<file path="src/rtl/game_pkg.sv">
// Shared game-supervisor types and default geometry constants.
// Latency: n/a (types and constants only).
// Backpressure: n/a.
package game_pkg;

    // IDLE/PLAY/OVER encodings are fixed by the existing renderer; PAUSE takes the spare code.
    typedef enum logic [1:0] {
        GS_IDLE  = 2'd0,
        GS_PLAY  = 2'd1,
        GS_OVER  = 2'd2,
        GS_PAUSE = 2'd3
    } game_state_t;

    // Ground line y and sprite height in pixels.
    localparam int EARTH_DEF    = 480;
    localparam int DOODLE_H_DEF = 70;

endpackage

</file>
<file path="src/rtl/btn_sync.sv">
// Two-flop synchroniser for one raw asynchronous button into the clk domain.
// Latency: 2 clk from din to dout.
// Backpressure: none; samples every clock.
module btn_sync (
    input  logic clk,
    input  logic rst_n,
    input  logic din,
    output logic dout
);

    logic meta;

    // Two-stage shift; the first stage may go metastable, the second gives it a clock to settle.
    always_ff @(posedge clk or negedge rst_n) begin
        if (!rst_n) begin
            meta <= 1'b0;
            dout <= 1'b0;
        end else begin
            meta <= din;
            dout <= meta;
        end
    end

endmodule

</file>
<file path="src/rtl/game_control.sv">
// Frame-rate game supervisor: game state machine plus per-frame horizontal speed with accel/friction/saturation.
// Latency: state/speed update on the tick edge; delta_x follows one clk later; restart pulses on the tick edge.
// Backpressure: none; button presses between ticks or outside listed transitions are dropped.
module game_control
    import game_pkg::*;
#(
    parameter int FPS       = 60,
    parameter int CLK       = 25_000_000,
    parameter int EARTH     = EARTH_DEF,
    parameter int DOODLE_H  = DOODLE_H_DEF,
    parameter int DX_W      = 9,
    parameter int ACCEL     = 1,
    parameter int FRICTION  = 1,
    parameter int MAX_SPEED = 5
) (
    input  logic                     clk,
    input  logic                     rst_n,
    input  logic [$clog2(CLK/FPS):0] fps_counter,
    input  logic                     button_left,
    input  logic                     button_right,
    input  logic                     button_pause,
    input  logic [9:0]               doodle_y,
    output logic signed [DX_W-1:0]   delta_x,
    output logic [1:0]               game_state,
    output logic                     restart
);

    // Speed arithmetic runs two bits wider than delta_x so a step past the limit
    // can be seen and clamped before it could wrap.
    localparam int SW = DX_W + 2;
    localparam logic signed [SW-1:0] ACC_S  = SW'(ACCEL);
    localparam logic signed [SW-1:0] FRIC_S = SW'(FRICTION);
    localparam logic signed [SW-1:0] MAX_S  = SW'(MAX_SPEED);
    localparam logic signed [SW-1:0] MIN_S  = -MAX_S;
    localparam logic signed [SW-1:0] ZERO_S = '0;

    // One frame of speed evolution: push toward the held direction with saturation,
    // or decay toward zero without ever crossing it when no single direction is held.
    function automatic logic signed [SW-1:0] step_speed(
        input logic signed [SW-1:0] cur,
        input logic                 go_right,
        input logic                 go_left
    );
        logic signed [SW-1:0] t;
        t = cur;
        if (go_right && !go_left) begin
            t = cur + ACC_S;
            if (t > MAX_S) t = MAX_S;
        end else if (go_left && !go_right) begin
            t = cur - ACC_S;
            if (t < MIN_S) t = MIN_S;
        end else if (cur > ZERO_S) begin
            t = cur - FRIC_S;
            if (t < ZERO_S) t = ZERO_S;
        end else if (cur < ZERO_S) begin
            t = cur + FRIC_S;
            if (t > ZERO_S) t = ZERO_S;
        end
        return t;
    endfunction

    logic sync_left;
    logic sync_right;
    logic sync_pause;

    btn_sync u_sync_left (
        .clk   (clk),
        .rst_n (rst_n),
        .din   (button_left),
        .dout  (sync_left)
    );

    btn_sync u_sync_right (
        .clk   (clk),
        .rst_n (rst_n),
        .din   (button_right),
        .dout  (sync_right)
    );

    btn_sync u_sync_pause (
        .clk   (clk),
        .rst_n (rst_n),
        .din   (button_pause),
        .dout  (sync_pause)
    );

    game_state_t              state;
    game_state_t              state_nxt;
    logic signed [DX_W-1:0]   speed;
    logic signed [SW-1:0]     speed_ext;
    logic signed [SW-1:0]     speed_nxt;
    logic                     pause_prev;
    logic                     pause_prev_nxt;
    logic                     restart_nxt;
    logic signed [DX_W-1:0]   delta_nxt;
    logic                     tick;
    logic                     pause_rise;
    logic [10:0]              doodle_bottom;
    logic                     hit_ground;

    assign tick          = &fps_counter;
    // pause_prev only moves on tick, so the edge is measured frame-to-frame.
    assign pause_rise    = sync_pause & ~pause_prev;
    assign speed_ext     = {{2{speed[DX_W-1]}}, speed};
    // 11 bits holds 1023 + sprite height without overflow.
    assign doodle_bottom = {1'b0, doodle_y} + 11'(DOODLE_H);
    assign hit_ground    = (doodle_bottom >= 11'(EARTH));
    assign game_state    = state;

    // Next-state, next-speed and pulse decode; everything holds unless this is a tick.
    always_comb begin
        state_nxt      = state;
        speed_nxt      = speed_ext;
        pause_prev_nxt = pause_prev;
        restart_nxt    = 1'b0;
        delta_nxt      = (state == GS_PLAY) ? speed : '0;

        if (tick) begin
            pause_prev_nxt = sync_pause;
            unique case (state)
                GS_IDLE: begin
                    // Speed is already zero here; the first step lands on the following tick.
                    if (sync_left || sync_right) begin
                        state_nxt = GS_PLAY;
                        speed_nxt = ZERO_S;
                    end
                end
                GS_PLAY: begin
                    // Hitting the ground wins over a simultaneous pause press.
                    if (hit_ground) begin
                        state_nxt = GS_OVER;
                        speed_nxt = ZERO_S;
                    end else if (pause_rise) begin
                        state_nxt = GS_PAUSE;
                    end else begin
                        speed_nxt = step_speed(speed_ext, sync_right, sync_left);
                    end
                end
                GS_PAUSE: begin
                    // Speed is frozen while paused and resumes unchanged.
                    if (pause_rise) begin
                        state_nxt = GS_PLAY;
                    end
                end
                GS_OVER: begin
                    if (pause_rise) begin
                        state_nxt   = GS_IDLE;
                        speed_nxt   = ZERO_S;
                        restart_nxt = 1'b1;
                    end
                end
                default: begin
                    state_nxt = GS_IDLE;
                    speed_nxt = ZERO_S;
                end
            endcase
        end
    end

    // All supervisor state; reset clears outputs immediately without a clock.
    always_ff @(posedge clk or negedge rst_n) begin
        if (!rst_n) begin
            state      <= GS_IDLE;
            speed      <= '0;
            pause_prev <= 1'b0;
            restart    <= 1'b0;
            delta_x    <= '0;
        end else begin
            state      <= state_nxt;
            speed      <= speed_nxt[DX_W-1:0];
            pause_prev <= pause_prev_nxt;
            restart    <= restart_nxt;
            delta_x    <= delta_nxt;
        end
    end

endmodule

</file>
<file path="config.mk">
export PLATFORM = asap7
export DESIGN_NAME = game_control
export DESIGN_NICKNAME = d
export VERILOG_FILES = /design/src/rtl/game_pkg.sv /design/src/rtl/btn_sync.sv /design/src/rtl/game_control.sv
export SDC_FILE = /design/constraint.sdc
export NUM_CORES = 1
export LEC_CHECK = 0
export ABC_AREA = 1
export BUFFER_PORTS_ARGS = -buffer_cell BUFx4_ASAP7_75t_R
export CAP_MARGIN = 30
export CORE_MARGIN = 2
export CORE_UTILIZATION = 40
export CORNER = TC
export DETAILED_ROUTE_END_ITERATION = 10
export PLACE_DENSITY_LB_ADDON = 0.05
export SYNTH_ARGS = -nofsm -noshare
export SYNTH_HDL_FRONTEND = slang
export SYNTH_SLANG_ARGS = --single-unit
</file>
<file path="constraint.sdc">
# times in ps, capacitances in fF
create_clock -name clk -period 451 [get_ports clk]
set_clock_uncertainty 15 [all_clocks]
set_input_delay 90.2 -clock clk [delete_from_list [all_inputs] [get_ports clk]]
set_output_delay 90.2 -clock clk [all_outputs]
set_load 5 [all_outputs]
</file>
Yosys cells after proc, flatten, opt, wreduce, memory -nomap -nowiden
Cells that the tools add are included.
{"block": "word_totals", "reg_bits": 28, "output_inout_bits": 12, "word_cells": 65}
{"block": "classes", "add_sub_neg": 3, "n_lt_le_gt_ge": 7, "n_eq_ne": 9, "muxes": 23, "bitwise": 2, "n_reduce_logical": 10}
{"op": "$mux 9", "n": 13}
{"op": "$pmux 9 s3", "n": 1}
{"op": "$reduce_and 25->1", "n": 1}
{"op": "$reduce_and 24->1", "n": 1}
{"op": "$reduce_and 20->1", "n": 1}
{"op": "$add 10x7->11 const B", "n": 1}
{"op": "$ge 11x9->1 const B", "n": 1}
{"op": "$add 9x2->10 const B", "n": 1}
{"op": "$gt 10x1->1 const B", "n": 1}
{"op": "$gt 10x4->1 const B", "n": 1}
{"op": "$lt 10x1->1 const B", "n": 1}
{"op": "$lt 10x4->1 const B", "n": 1}
{"op": "$mux 2", "n": 5}
{"op": "$sub 9x2->10 const B", "n": 1}
{"op": "$gt 9x1->1 const B", "n": 1}
{"op": "$lt 9x1->1 const B", "n": 1}
{"op": "$pmux 2 s4", "n": 1}
{"op": "$ne 2x2->1 const B", "n": 3}
{"op": "$ne 3x3->1 const B", "n": 2}
{"op": "$ne 6x2->1 const B", "n": 1}
{"op": "$eq 2x2->1 const B", "n": 2}
{"op": "$mux 1", "n": 3}
{"op": "$reduce_bool 3->1", "n": 1}
{"op": "$eq 2x1->1 const B", "n": 1}
{"op": "other kinds (6)", "n": 8}

Longest topological paths before layout
Gate-level depths: netlist of the first run.
{"block": "depth", "word_depth": 10, "ltp_mapped": 11}

Cells and area by module
From an unflattened synthesis of the first run, not the netlist that was laid out.
{"block": "unflattened", "hier_cells": 270, "hier_area_um2": 33.447}
{"module": "game_control", "n_inst": 1, "cells_per_inst": 255, "area_per_inst_um2": 30.603, "seq_area_each_um2": 8.340}
{"module": "btn_sync", "n_inst": 3, "cells_per_inst": 5, "area_per_inst_um2": 0.948, "seq_area_each_um2": 0.758}

Worst setup path before layout of the first run
No wires, ideal clock.
{"block": "synth_timing", "kind": "flip-flop to flip-flop", "startpoint": "reg speed[1]", "endpoint": "reg speed[2]", "arrival_time_ps": 286.4, "slack_ps": 122.4, "stages_incl_launch_ff": 12, "n_path_buf": 0, "period_less_slack_ps": 328.6, "cell_sequence": "DFFASRHQNx1 -> NAND2x2 -> NOR2x2 -> NAND2x1 -> NOR2x2 -> NOR2x2 -> INVx4 -> NAND2x2 -> NAND2x1 -> OAI21x1 -> AOI21x1 -> OAI21x1"}
{"block": "synth_between", "elab_chain_len": 10, "elab_cells_between_ends": 21, "cone_classes": "2 x add/sub; 6 x order compare; 1 x eq/ne; 11 x mux; 1 x reduce/logical"}
{"item": "from (decl)", "line_no": "game_control.sv:89", "source": "logic signed [DX_W-1:0] speed;"}
{"item": "from (signal assigned)", "line_no": "game_control.sv:170", "source": "speed <= speed_nxt[DX_W-1:0];"}
{"item": "$add 9x2->10", "line_no": "game_control.sv:47, game_control.sv:56"}
{"item": "$gt 10x1->1", "line_no": "game_control.sv:57", "source": "if (t > ZERO_S) t = ZERO_S;"}
{"item": "$mux 9", "line_no": "game_control.sv:57"}
{"item": "$mux 9", "line_no": "game_control.sv:55", "source": "end else if (cur < ZERO_S) begin"}
{"item": "$mux 9", "line_no": "game_control.sv:52", "source": "end else if (cur > ZERO_S) begin"}
{"item": "$mux 9", "line_no": "game_control.sv:49", "source": "end else if (go_left && !go_right) begin"}
{"item": "$mux 9", "line_no": "game_control.sv:46", "source": "if (go_right && !go_left) begin"}
{"item": "$mux 9", "line_no": "game_control.sv:133", "source": "end else if (pause_rise) begin"}
{"item": "$mux 9", "line_no": "game_control.sv:130", "source": "if (hit_ground) begin"}
{"item": "$pmux 9 s3", "line_no": "game_control.sv:120", "source": "unique case (state)"}
Several ways; a longest one is shown, not always the timed one. The select of a mux whose other input is x is not followed.
A chain may end at the register's enable or synchronous reset.

Worst setup path after layout of the first run
{"block": "layout_timing", "startpoint": "reg speed[1]", "endpoint": "reg speed[7]"}
Same word-level chain as after synthesis.

==> run summary, run 1 <==
outcome: finished, final reports clean
Comb pwr share: 0.187
Routability Congestion: 0.556
Hold Buf Count CTS: 0
CP Max Fanout: 10
Max VDD drop: 1180 µV
drt wl/cell: 1.69 µm
share of post-route cells with drive strength above 1: 0.247
synthesized netlist cell count: 244
clk buf depth: 2
Seq/Total Area, Yosys: 0.344
unique cell type count in the Yosys netlist: 28
die area: 163 µm²
maxcap violations: 0
Final Cycle Share: 0.795
Max transition margin: 0.631
filler instances: 418
grt ovf: 0
pwr dens: 2620 mW/mm²
vias in the first global route: 2,095
Initial DRC Count: 20
routed via count: 2,190
Ports: 47
Leakage: 32.1 nW
H-tree depth: 1
nets@finish: 352
CTS root buf: BUFx2
worst skew pair latency: 53 ps
largest net degree at the start of global routing: 29
Post CTS Setup Buffer Count: 0
row cnt: 31
unrepaired setup endpoints after global routing: no
worst min path class: primary input to asynchronous set/reset pin
YS warnings: 1
Critical Path End Type: flip-flop
Final Hold Viols: 0
Critical Path AT: 384 ps
first-pass GRT wire length: 1050 µm
DR pass1 iterations: 3
initial core utilization: 0.424
Pint: 0.0684 mW
most frequent cells in the layout: BUFx4 (45), INVx1 (41), OAI21x1 (32)
Setup-failing EPs final: 0
IO Port Bufs: 45
CTS tree: built
post-route ant nets: 0
Worst Path Required: 477 ps
core area: 72.8 µm²
FMAX: 2790 MHz
Final Critical Period: 359 ps
GRT Util Overall: 0.0492
Net Sw Frac: 0.320
switching power: 0.0323 mW
setup tns final: 0 ps
clk sink count: 28
Flop pwr share: 0.446
Syn-to-layout area delta: 24.6%
Die H: 12.8 µm
#FFs+latches synth: 28
CP max stage cell: DFFASRHQNx1
fin. max-slew vios: 0
Antenna Cells: 0
CTS clk-pin slew, worst paths: 49 ps
DP HPWL: 530 µm
power share of the clock group: 0.367
Vias/cell: 5.79
leading cell type in the layout, fill and taps excluded: BUFx4
TritonCTS Buffers: 3
Critical Path Max Stage Delay: 94 ps
Routed WL: 639 µm
crit-path cells: NAND2x2 -> NOR2x2 -> NAND3x2 -> NOR2x2 -> NAND2x2 -> AOI21x1 -> OR2x2 -> OAI21x1
Avg Cell Area, Syn: 0.126 µm²
Fin Hold WS: 19.4 ps
Critical Path Source Type: flip-flop
number of gates resized after CTS: 0
Die X: 12.8 µm
Worst Setup Path Type: flip-flop to flip-flop
Worst Tran Pin Value: 118 ps
DRC viols: 0
Cell Area, Synth: 30.8 µm²
## sequential cells by signal (all words and copies together), names as in the netlist
signal and flops:
u_sync_right.meta 1, game_state 2, restart 1, u_sync_left.meta 1, pause_prev 1, u_sync_pause.meta 1, u_sync_left.dout 1, speed 9
u_sync_pause.dout 1, u_sync_right.dout 1, delta_x 9
## stage by stage
step | power (mW) | utilization | setup WS (ps) | instance area (µm²) | instances
floorplan | 0.0554 | - | 122 | 32.0 | 271
global placement | 0.0656 | 0.523 | 91.3 | 38.0 | 374
detailed placement | 0.0657 | 0.523 | 89.4 | 38.0 | 374
CTS | 0.102 | 0.528 | 90.6 | 38.4 | 378
global route | 0.105 | 0.528 | 77.5 | 38.4 | 378
finish | 0.101 | 0.528 | 92.5 | 38.4 | 378
## power by group through the flow
stage | Sequential (mW) | Combinational (mW) | Clock, mW
finish | 0.0449 | 0.0188 | 0.0370
global route | 0.0450 | 0.0200 | 0.0400
CTS | 0.0449 | 0.0190 | 0.0382
floorplan | 0.0465 | 0.00884 | 0
detailed placement | 0.0467 | 0.0190 | 0
global placement | 0.0467 | 0.0189 | 0
## cell type report
type | count | area [µm²] | share of cell area
multi-input cells | 166 | 17.7 | 0.461
clock buffers | 4 | 0.394 | 0.0102
repair buffers | 45 | 4.59 | 0.120
flip-flops and latches | 28 | 10.6 | 0.276
tie cells | 28 | 1.22 | 0.0319
well taps | 62 | 1.81 | 0.0471
inverters | 45 | 2.06 | 0.0535
## metal layers
layer / track usage / vias to the layer above / routed length [µm]
M4: 0.0270 / 17 / 64
M2: 0.107 / 1188 / 261
M5: 0.0119 / 0 / 19
M3: 0.0940 / 88 / 294
M1: - / 897 / -
M7: 0 / - / 0
M6: 0 / 0 / 0
## cells by family after synthesis
kind of cell,synth area share
buffers and inverters,0.0790
DFF,0.344
and+or+nand+nor,0.315
AOI/OAI and AO/OA,0.234
other,0.00142
xor gates and xnor gates,0.0260
## worst max-delay path: cells and delay by family, from the launching register on
family / cells / cell delay (ps)
AND/OR/NAND/NOR: 6 / 177
AO/OA/AOI/OAI: 2 / 55
flip-flops: 1 / 94
## worst paths after layout
| path | from | endpoint | slack [ps] | cells past startpoint |
|---|---|---|---|---|
| max in group asynchronous | rst_n | delta_x[6] | 369 | 1 |
| min reg2reg | u_sync_pause.meta | u_sync_pause.dout | 30 | 1 |
| max | speed[1] | speed[7] | 92 | 8 |
| min | rst_n | speed[5] | 19 | 1 |
| min in group clk | button_left | u_sync_left.meta | 21 | 1 |
| max reg2reg | speed[1] | speed[7] | 92 | 8 |
## synth_stat cells (all sizes together)
library cell	instances	share of area
INV	45	0.067
AND2	6	0.017
NAND2	33	0.099
AO21	13	0.037
OA21	3	0.0099
OR3	4	0.011
AOI22	1	0.0047
NOR3	1	0.0052
OR4	1	0.0033
AO22	2	0.0085
AND3	13	0.037
OR2	1	0.0028
XOR2	5	0.026
OAI21	32	0.12
AOI21	14	0.053
AND4	4	0.013
BUF	4	0.012
TIEHI	1	0.0014
NAND3	6	0.040
NOR2	27	0.086
DFFASRHQN	28	0.34
Power figures use the tool's default switching activity.
==> inputs of run 2 (changes only) <==
- clock period: 451 -> 350 ps (I/O delays scaled with it)
==> run summary, run 2 (same netlist as run 1, synthesis figures left out) <==
crit-path cells: AND3x1 -> NAND2x1 -> NOR2x2 -> NOR2x2 -> INVx4 -> NAND2x2 -> NAND2x1 -> OAI21x1 -> AOI21x1 -> OAI21x1 (was NAND2x2 -> NOR2x2 -> NAND3x2 -> NOR2x2 -> NAND2x2 -> AOI21x1 -> OR2x2 -> OAI21x1)
Max transition margin: 0.737 (was 0.631)
routed via count: 2,229 (was 2,190)
worst min path class: primary input to asynchronous set/reset pin (unchanged)
nets@finish: 371 (was 352)
Final Hold Viols: 0 (unchanged)
initial core utilization: 0.424 (unchanged)
drt wl/cell: 1.63 µm (was 1.69 µm)
setup tns final: 0 ps (unchanged)
row cnt: 31 (unchanged)
maxcap violations: 0 (unchanged)
Final Worst Setup Slack: 15.3 ps (was 92.5 ps)
Worst Path Required: 369 ps (was 477 ps)
Routed WL: 648 µm (was 639 µm)
DR pass1 iterations: 3 (unchanged)
CP Max Fanout: 8 (was 10)
outcome: finished, final reports clean (unchanged)
Vias/cell: 5.61 (was 5.79)
pwr dens: 3090 mW/mm² (was 2620 mW/mm²)
Setup-failing EPs final: 0 (unchanged)
Setup WS pre-CTS: 20.3 ps (was 89.4 ps)
share of post-route cells with drive strength above 1: 0.290 (was 0.247)
Syn-to-layout area delta: 29.5% (was 24.6%)
first-pass GRT wire length: 1070 µm (was 1050 µm)
die area: 163 µm² (unchanged)
Die H: 12.8 µm (unchanged)
final core occ: 0.549 (was 0.528)
filler instances: 416 (was 418)
IO Port Bufs: 45 (unchanged)
Leakage: 35.3 nW (was 32.1 nW)
DP HPWL: 550 µm (was 530 µm)
CTS root buf: BUFx2 (unchanged)
clk sink count: 28 (unchanged)
CTS clk-pin slew, worst paths: 53 ps (was 49 ps)
number of gates resized after CTS: 0 (unchanged)
core area: 72.8 µm² (unchanged)
area occupied by multi-input gates: 17.7 µm² (unchanged)
Ports: 47 (unchanged)
DRC viols: 0 (unchanged)
largest net degree at the start of global routing: 29 (unchanged)
Final Critical Period: 335 ps (was 359 ps)
Die X: 12.8 µm (unchanged)
FMAX: 2990 MHz (was 2790 MHz)
CP max stage cell: DFFASRHQNx1 (unchanged)
unrepaired setup endpoints after global routing: no (unchanged)
H-tree depth: 1 (unchanged)
TritonCTS Buffers: 3 (unchanged)
Critical Path Source Type: flip-flop (unchanged)
CTS tree: built (unchanged)
clk buf depth: 2 (unchanged)
Worst Setup Path Type: flip-flop to flip-flop (unchanged)
leading cell type in the layout, fill and taps excluded: BUFx4 (unchanged)
register area: 10.6 µm² (unchanged)
Crit path buffers/inverters: 1 (was 0)
Initial DRC Count: 44 (was 20)
Routability Congestion: 0.560 (was 0.556)
vias in the first global route: 2,172 (was 2,095)
GRT Util Overall: 0.0500 (was 0.0492)
worst skew pair latency: 55 ps (was 53 ps)
Critical Path AT: 354 ps (was 384 ps)
Final Cycle Share: 0.956 (was 0.795)
fin. max-slew vios: 0 (unchanged)
Critical Path Max Stage Delay: 101 ps (was 94 ps)
grt ovf: 0 (unchanged)
post-route ant nets: 0 (unchanged)
Antenna Cells: 0 (unchanged)
most frequent cells in the layout: BUFx4 (45), INVx1 (41), OAI21x1 (32) (unchanged)
CP delay by family, top: simple AND/OR/NAND/NOR gates (unchanged)
Critical Path End Type: flip-flop (unchanged)
Worst Tran Pin Value: 84.0 ps (was 118 ps)
Max VDD drop: 1480 µV (was 1180 µV)
## run 2: cell types whose count changed in the layout (fill, tap and decap cells not counted), sizes merged
cell / delta
BUF: +18
INV: +1
## run 2: layer usage
metal	up-vias	routed length, µm	GRT usage
M5	0	16	0.00940
M6	0	0	0
M7	-	0	0
M2	1188	256	0.106
M3	90	306	0.101
M4	16	68	0.0268
M1	935	-	-
## run 2: stage by stage
stage	std cells	hold WS (ps)	power, mW	cell area, µm²
after floorplan	271	31.6	0.0714	32.0
final	397	13.8	0.123	39.9
after global routing	397	12.8	0.128	39.9
after global placement	389	32.2	0.0845	39.3
after CTS	396	0.837	0.124	39.8
after detailed placement	389	32.8	0.0846	39.3
## run 2: where the power goes
group | internal, mW | switching [mW]
Clock | 0.0102 | 0.0302
Combinational | 0.0132 | 0.0118
Sequential | 0.0571 | 0.000797
Total | 0.0805 | 0.0428
## run 2: worst paths after layout
kind	from	end	slack, ps	cells after the start
worst max-delay path	speed[4]	speed[2]	15	10
worst max register to register	speed[4]	speed[2]	15	10
min in group clk	button_left	u_sync_left.meta	16	2
worst min register to register	u_sync_left.meta	u_sync_left.dout	30	1
max in group asynchronous	rst_n	delta_x[7]	273	2
worst min-delay path	rst_n	speed[5]	14	2
## run 2: cell type report
class,instances,share of cell area
multi-input cells,166,0.444
flip-flops and latches,28,0.266
repair buffers,64,0.155
inverters,45,0.0515
well taps,62,0.0453
tie cells,28,0.0307
clock buffers,3,0.00548
clock inverters,1,0.00183
## run 2: what timing repair did
item / in CTS / in global routing
setup buffers: 0 / 0
endpoints found under the hold margin: 3 / 6
setup endpoints to repair: 0 / 0
hold buffers: 3 / 1
==> inputs of run 3 (changes only) <==
- PLACE_DENSITY: default -> 0.68
- PLACE_DENSITY_LB_ADDON: 0.05 -> default
- clock period: 350 -> 390 ps (I/O delays scaled with it)
==> run summary, run 3 (same netlist as run 1, synthesis figures left out) <==
outcome: finished, final reports clean (unchanged)
nets@finish: 360 (was 371)
crit-path cells: NAND2x1 -> NOR2x2 -> NAND2x1 -> NOR2x2 -> NOR2x2 -> INVx4 -> NAND2x2 -> NAND2x1 -> OAI21x1 -> AOI21x1 -> OAI21x1 (was AND3x1 -> NAND2x1 -> NOR2x2 -> NOR2x2 -> INVx4 -> NAND2x2 -> NAND2x1 -> OAI21x1 -> AOI21x1 -> OAI21x1)
FMAX: 2830 MHz (was 2990 MHz)
overall power consumption: 0.116 mW (was 0.123 mW)
drt wl/cell: 1.66 µm (was 1.63 µm)
Routability Congestion: 0.571 (was 0.560)
die area: 163 µm² (unchanged)
share of post-route cells with drive strength above 1: 0.265 (was 0.290)
Die H: 12.8 µm (unchanged)
DR pass1 iterations: 4 (was 3)
grt ovf: 0 (unchanged)
leading cell type in the layout, fill and taps excluded: BUFx4 (unchanged)
Leakage: 33.7 nW (was 35.3 nW)
Worst Setup Path Type: flip-flop to flip-flop (unchanged)
CP max stage cell: DFFASRHQNx1 (unchanged)
fin. max-slew vios: 0 (unchanged)
DR WL M3: 321 µm (was 306 µm)
Critical Path AT: 378 ps (was 354 ps)
Worst Path Required: 414 ps (was 369 ps)
pwr dens: 2970 mW/mm² (was 3090 mW/mm²)
maxcap violations: 0 (unchanged)
clk sink count: 28 (unchanged)
core area: 72.8 µm² (unchanged)
worst skew pair latency: 53 ps (was 55 ps)
unrepaired setup endpoints after global routing: no (unchanged)
H-tree depth: 1 (unchanged)
R2R Setup Slk: 37 ps (was 15 ps)
TritonCTS Buffers: 3 (unchanged)
GRT Util Overall: 0.0484 (was 0.0500)
Post CTS Setup Buffer Count: 0 (unchanged)
Critical Path End Type: flip-flop (unchanged)
IO Port Bufs: 45 (unchanged)
Final Critical Period: 353 ps (was 335 ps)
Initial DRC Count: 43 (was 44)
Routed WL: 640 µm (was 648 µm)
DRT M2 WL: 223 µm (was 256 µm)
Worst Tran Pin Value: 85.1 ps (was 84.0 ps)
Max VDD drop: 1100 µV (was 1480 µV)
Max transition margin: 0.734 (was 0.737)
CTS root buf: BUFx2 (unchanged)
CTS tree: built (unchanged)
Hold Buf Count CTS: 0 (was 3)
M4 routed wirelength: 51 µm (was 68 µm)
CP Max Fanout: 8 (unchanged)
post-route ant nets: 0 (unchanged)
Vias/cell: 5.91 (was 5.61)
vias in the first global route: 2,243 (was 2,172)
placed cell area: 38.7 µm² (was 39.3 µm²)
routed via count: 2,283 (was 2,229)
Die X: 12.8 µm (unchanged)
Critical Path Max Stage Delay: 93 ps (was 101 ps)
Critical Path Source Type: flip-flop (unchanged)
Setup-failing EPs final: 0 (unchanged)
Final Cycle Share: 0.906 (was 0.956)
row cnt: 31 (unchanged)
initial core utilization: 0.424 (unchanged)
most frequent cells in the layout: BUFx4 (45), INVx1 (41), OAI21x1 (32) (unchanged)
DRC viols: 0 (unchanged)
setup tns final: 0 ps (unchanged)
worst min path class: primary input to flip-flop (was primary input to asynchronous set/reset pin)
CTS clk-pin slew, worst paths: 49 ps (was 53 ps)
Final Hold Viols: 0 (unchanged)
Antenna Cells: 0 (unchanged)
largest net degree at the start of global routing: 29 (unchanged)
number of gates resized after CTS: 0 (unchanged)
DP HPWL: 532 µm (was 550 µm)
first-pass GRT wire length: 1040 µm (was 1070 µm)
fin area: 39.1 µm² (was 39.9 µm²)
Ports: 47 (unchanged)
Fin Hold WS: 8.93 ps (was 13.8 ps)
Syn-to-layout area delta: 26.9% (was 29.5%)
clk buf depth: 2 (unchanged)
## run 3: cell count changes in the layout (fill, tap and decap cells not counted)
cell,previous run,this run
BUFx2,7,3
BUFx3,15,8
BUFx8,0,1
INVx3,1,0
## run 3: report_power, final
part	internal (mW)	switching (mW)
clock	0.0166	0.0261
sequential	0.0512	0.000648
combinational	0.0113	0.0104
## run 3: final timing paths
check / to / cells after the start / start
hold / removal: u_sync_pause.meta / 1 / button_pause
hold reg to reg: u_sync_right.dout / 1 / u_sync_right.meta
setup reg to reg: speed[2] / 11 / speed[2]
max in group asynchronous: game_state[1] / 1 / rst_n
min in group asynchronous: delta_x[2] / 1 / rst_n
setup / recovery: speed[2] / 11 / speed[2]
## run 3: per-stage QoR
step | instances | worst slack, ps | utilization
6_report | 386 | 36.5 | 0.538
5_1_grt | 386 | 24.3 | 0.538
4_1_cts | 386 | 39.6 | 0.538
3_5_place_dp | 382 | 40.8 | 0.532
3_3_place_gp | 382 | 46.2 | 0.532
2_1_floorplan | 271 | 61.4 | -
## run 3: cell type report
class	instances	area, µm²
fillers	417	33.7
multi-input cells	166	17.7
flip-flops and latches	28	10.6
repair buffers	53	5.29
inverters	45	2.06
well taps	62	1.81
tie cells	28	1.22
clock buffers	4	0.394
## run 3: routing by layer
metal / GRT usage / share of wire
M2: 0.0917 / 0.35
M3: 0.104 / 0.50
M4: 0.0191 / 0.080
M5: 0.0198 / 0.067
M6: 0 / 0
M7: 0 / 0
## run 3: critical path, delay by kind of cell, from the launching register on
kind | cells | cell delay [ps]
simple gates | 7 | 173
flops | 1 | 93
compound gates | 3 | 37
buf+inv | 1 | 16
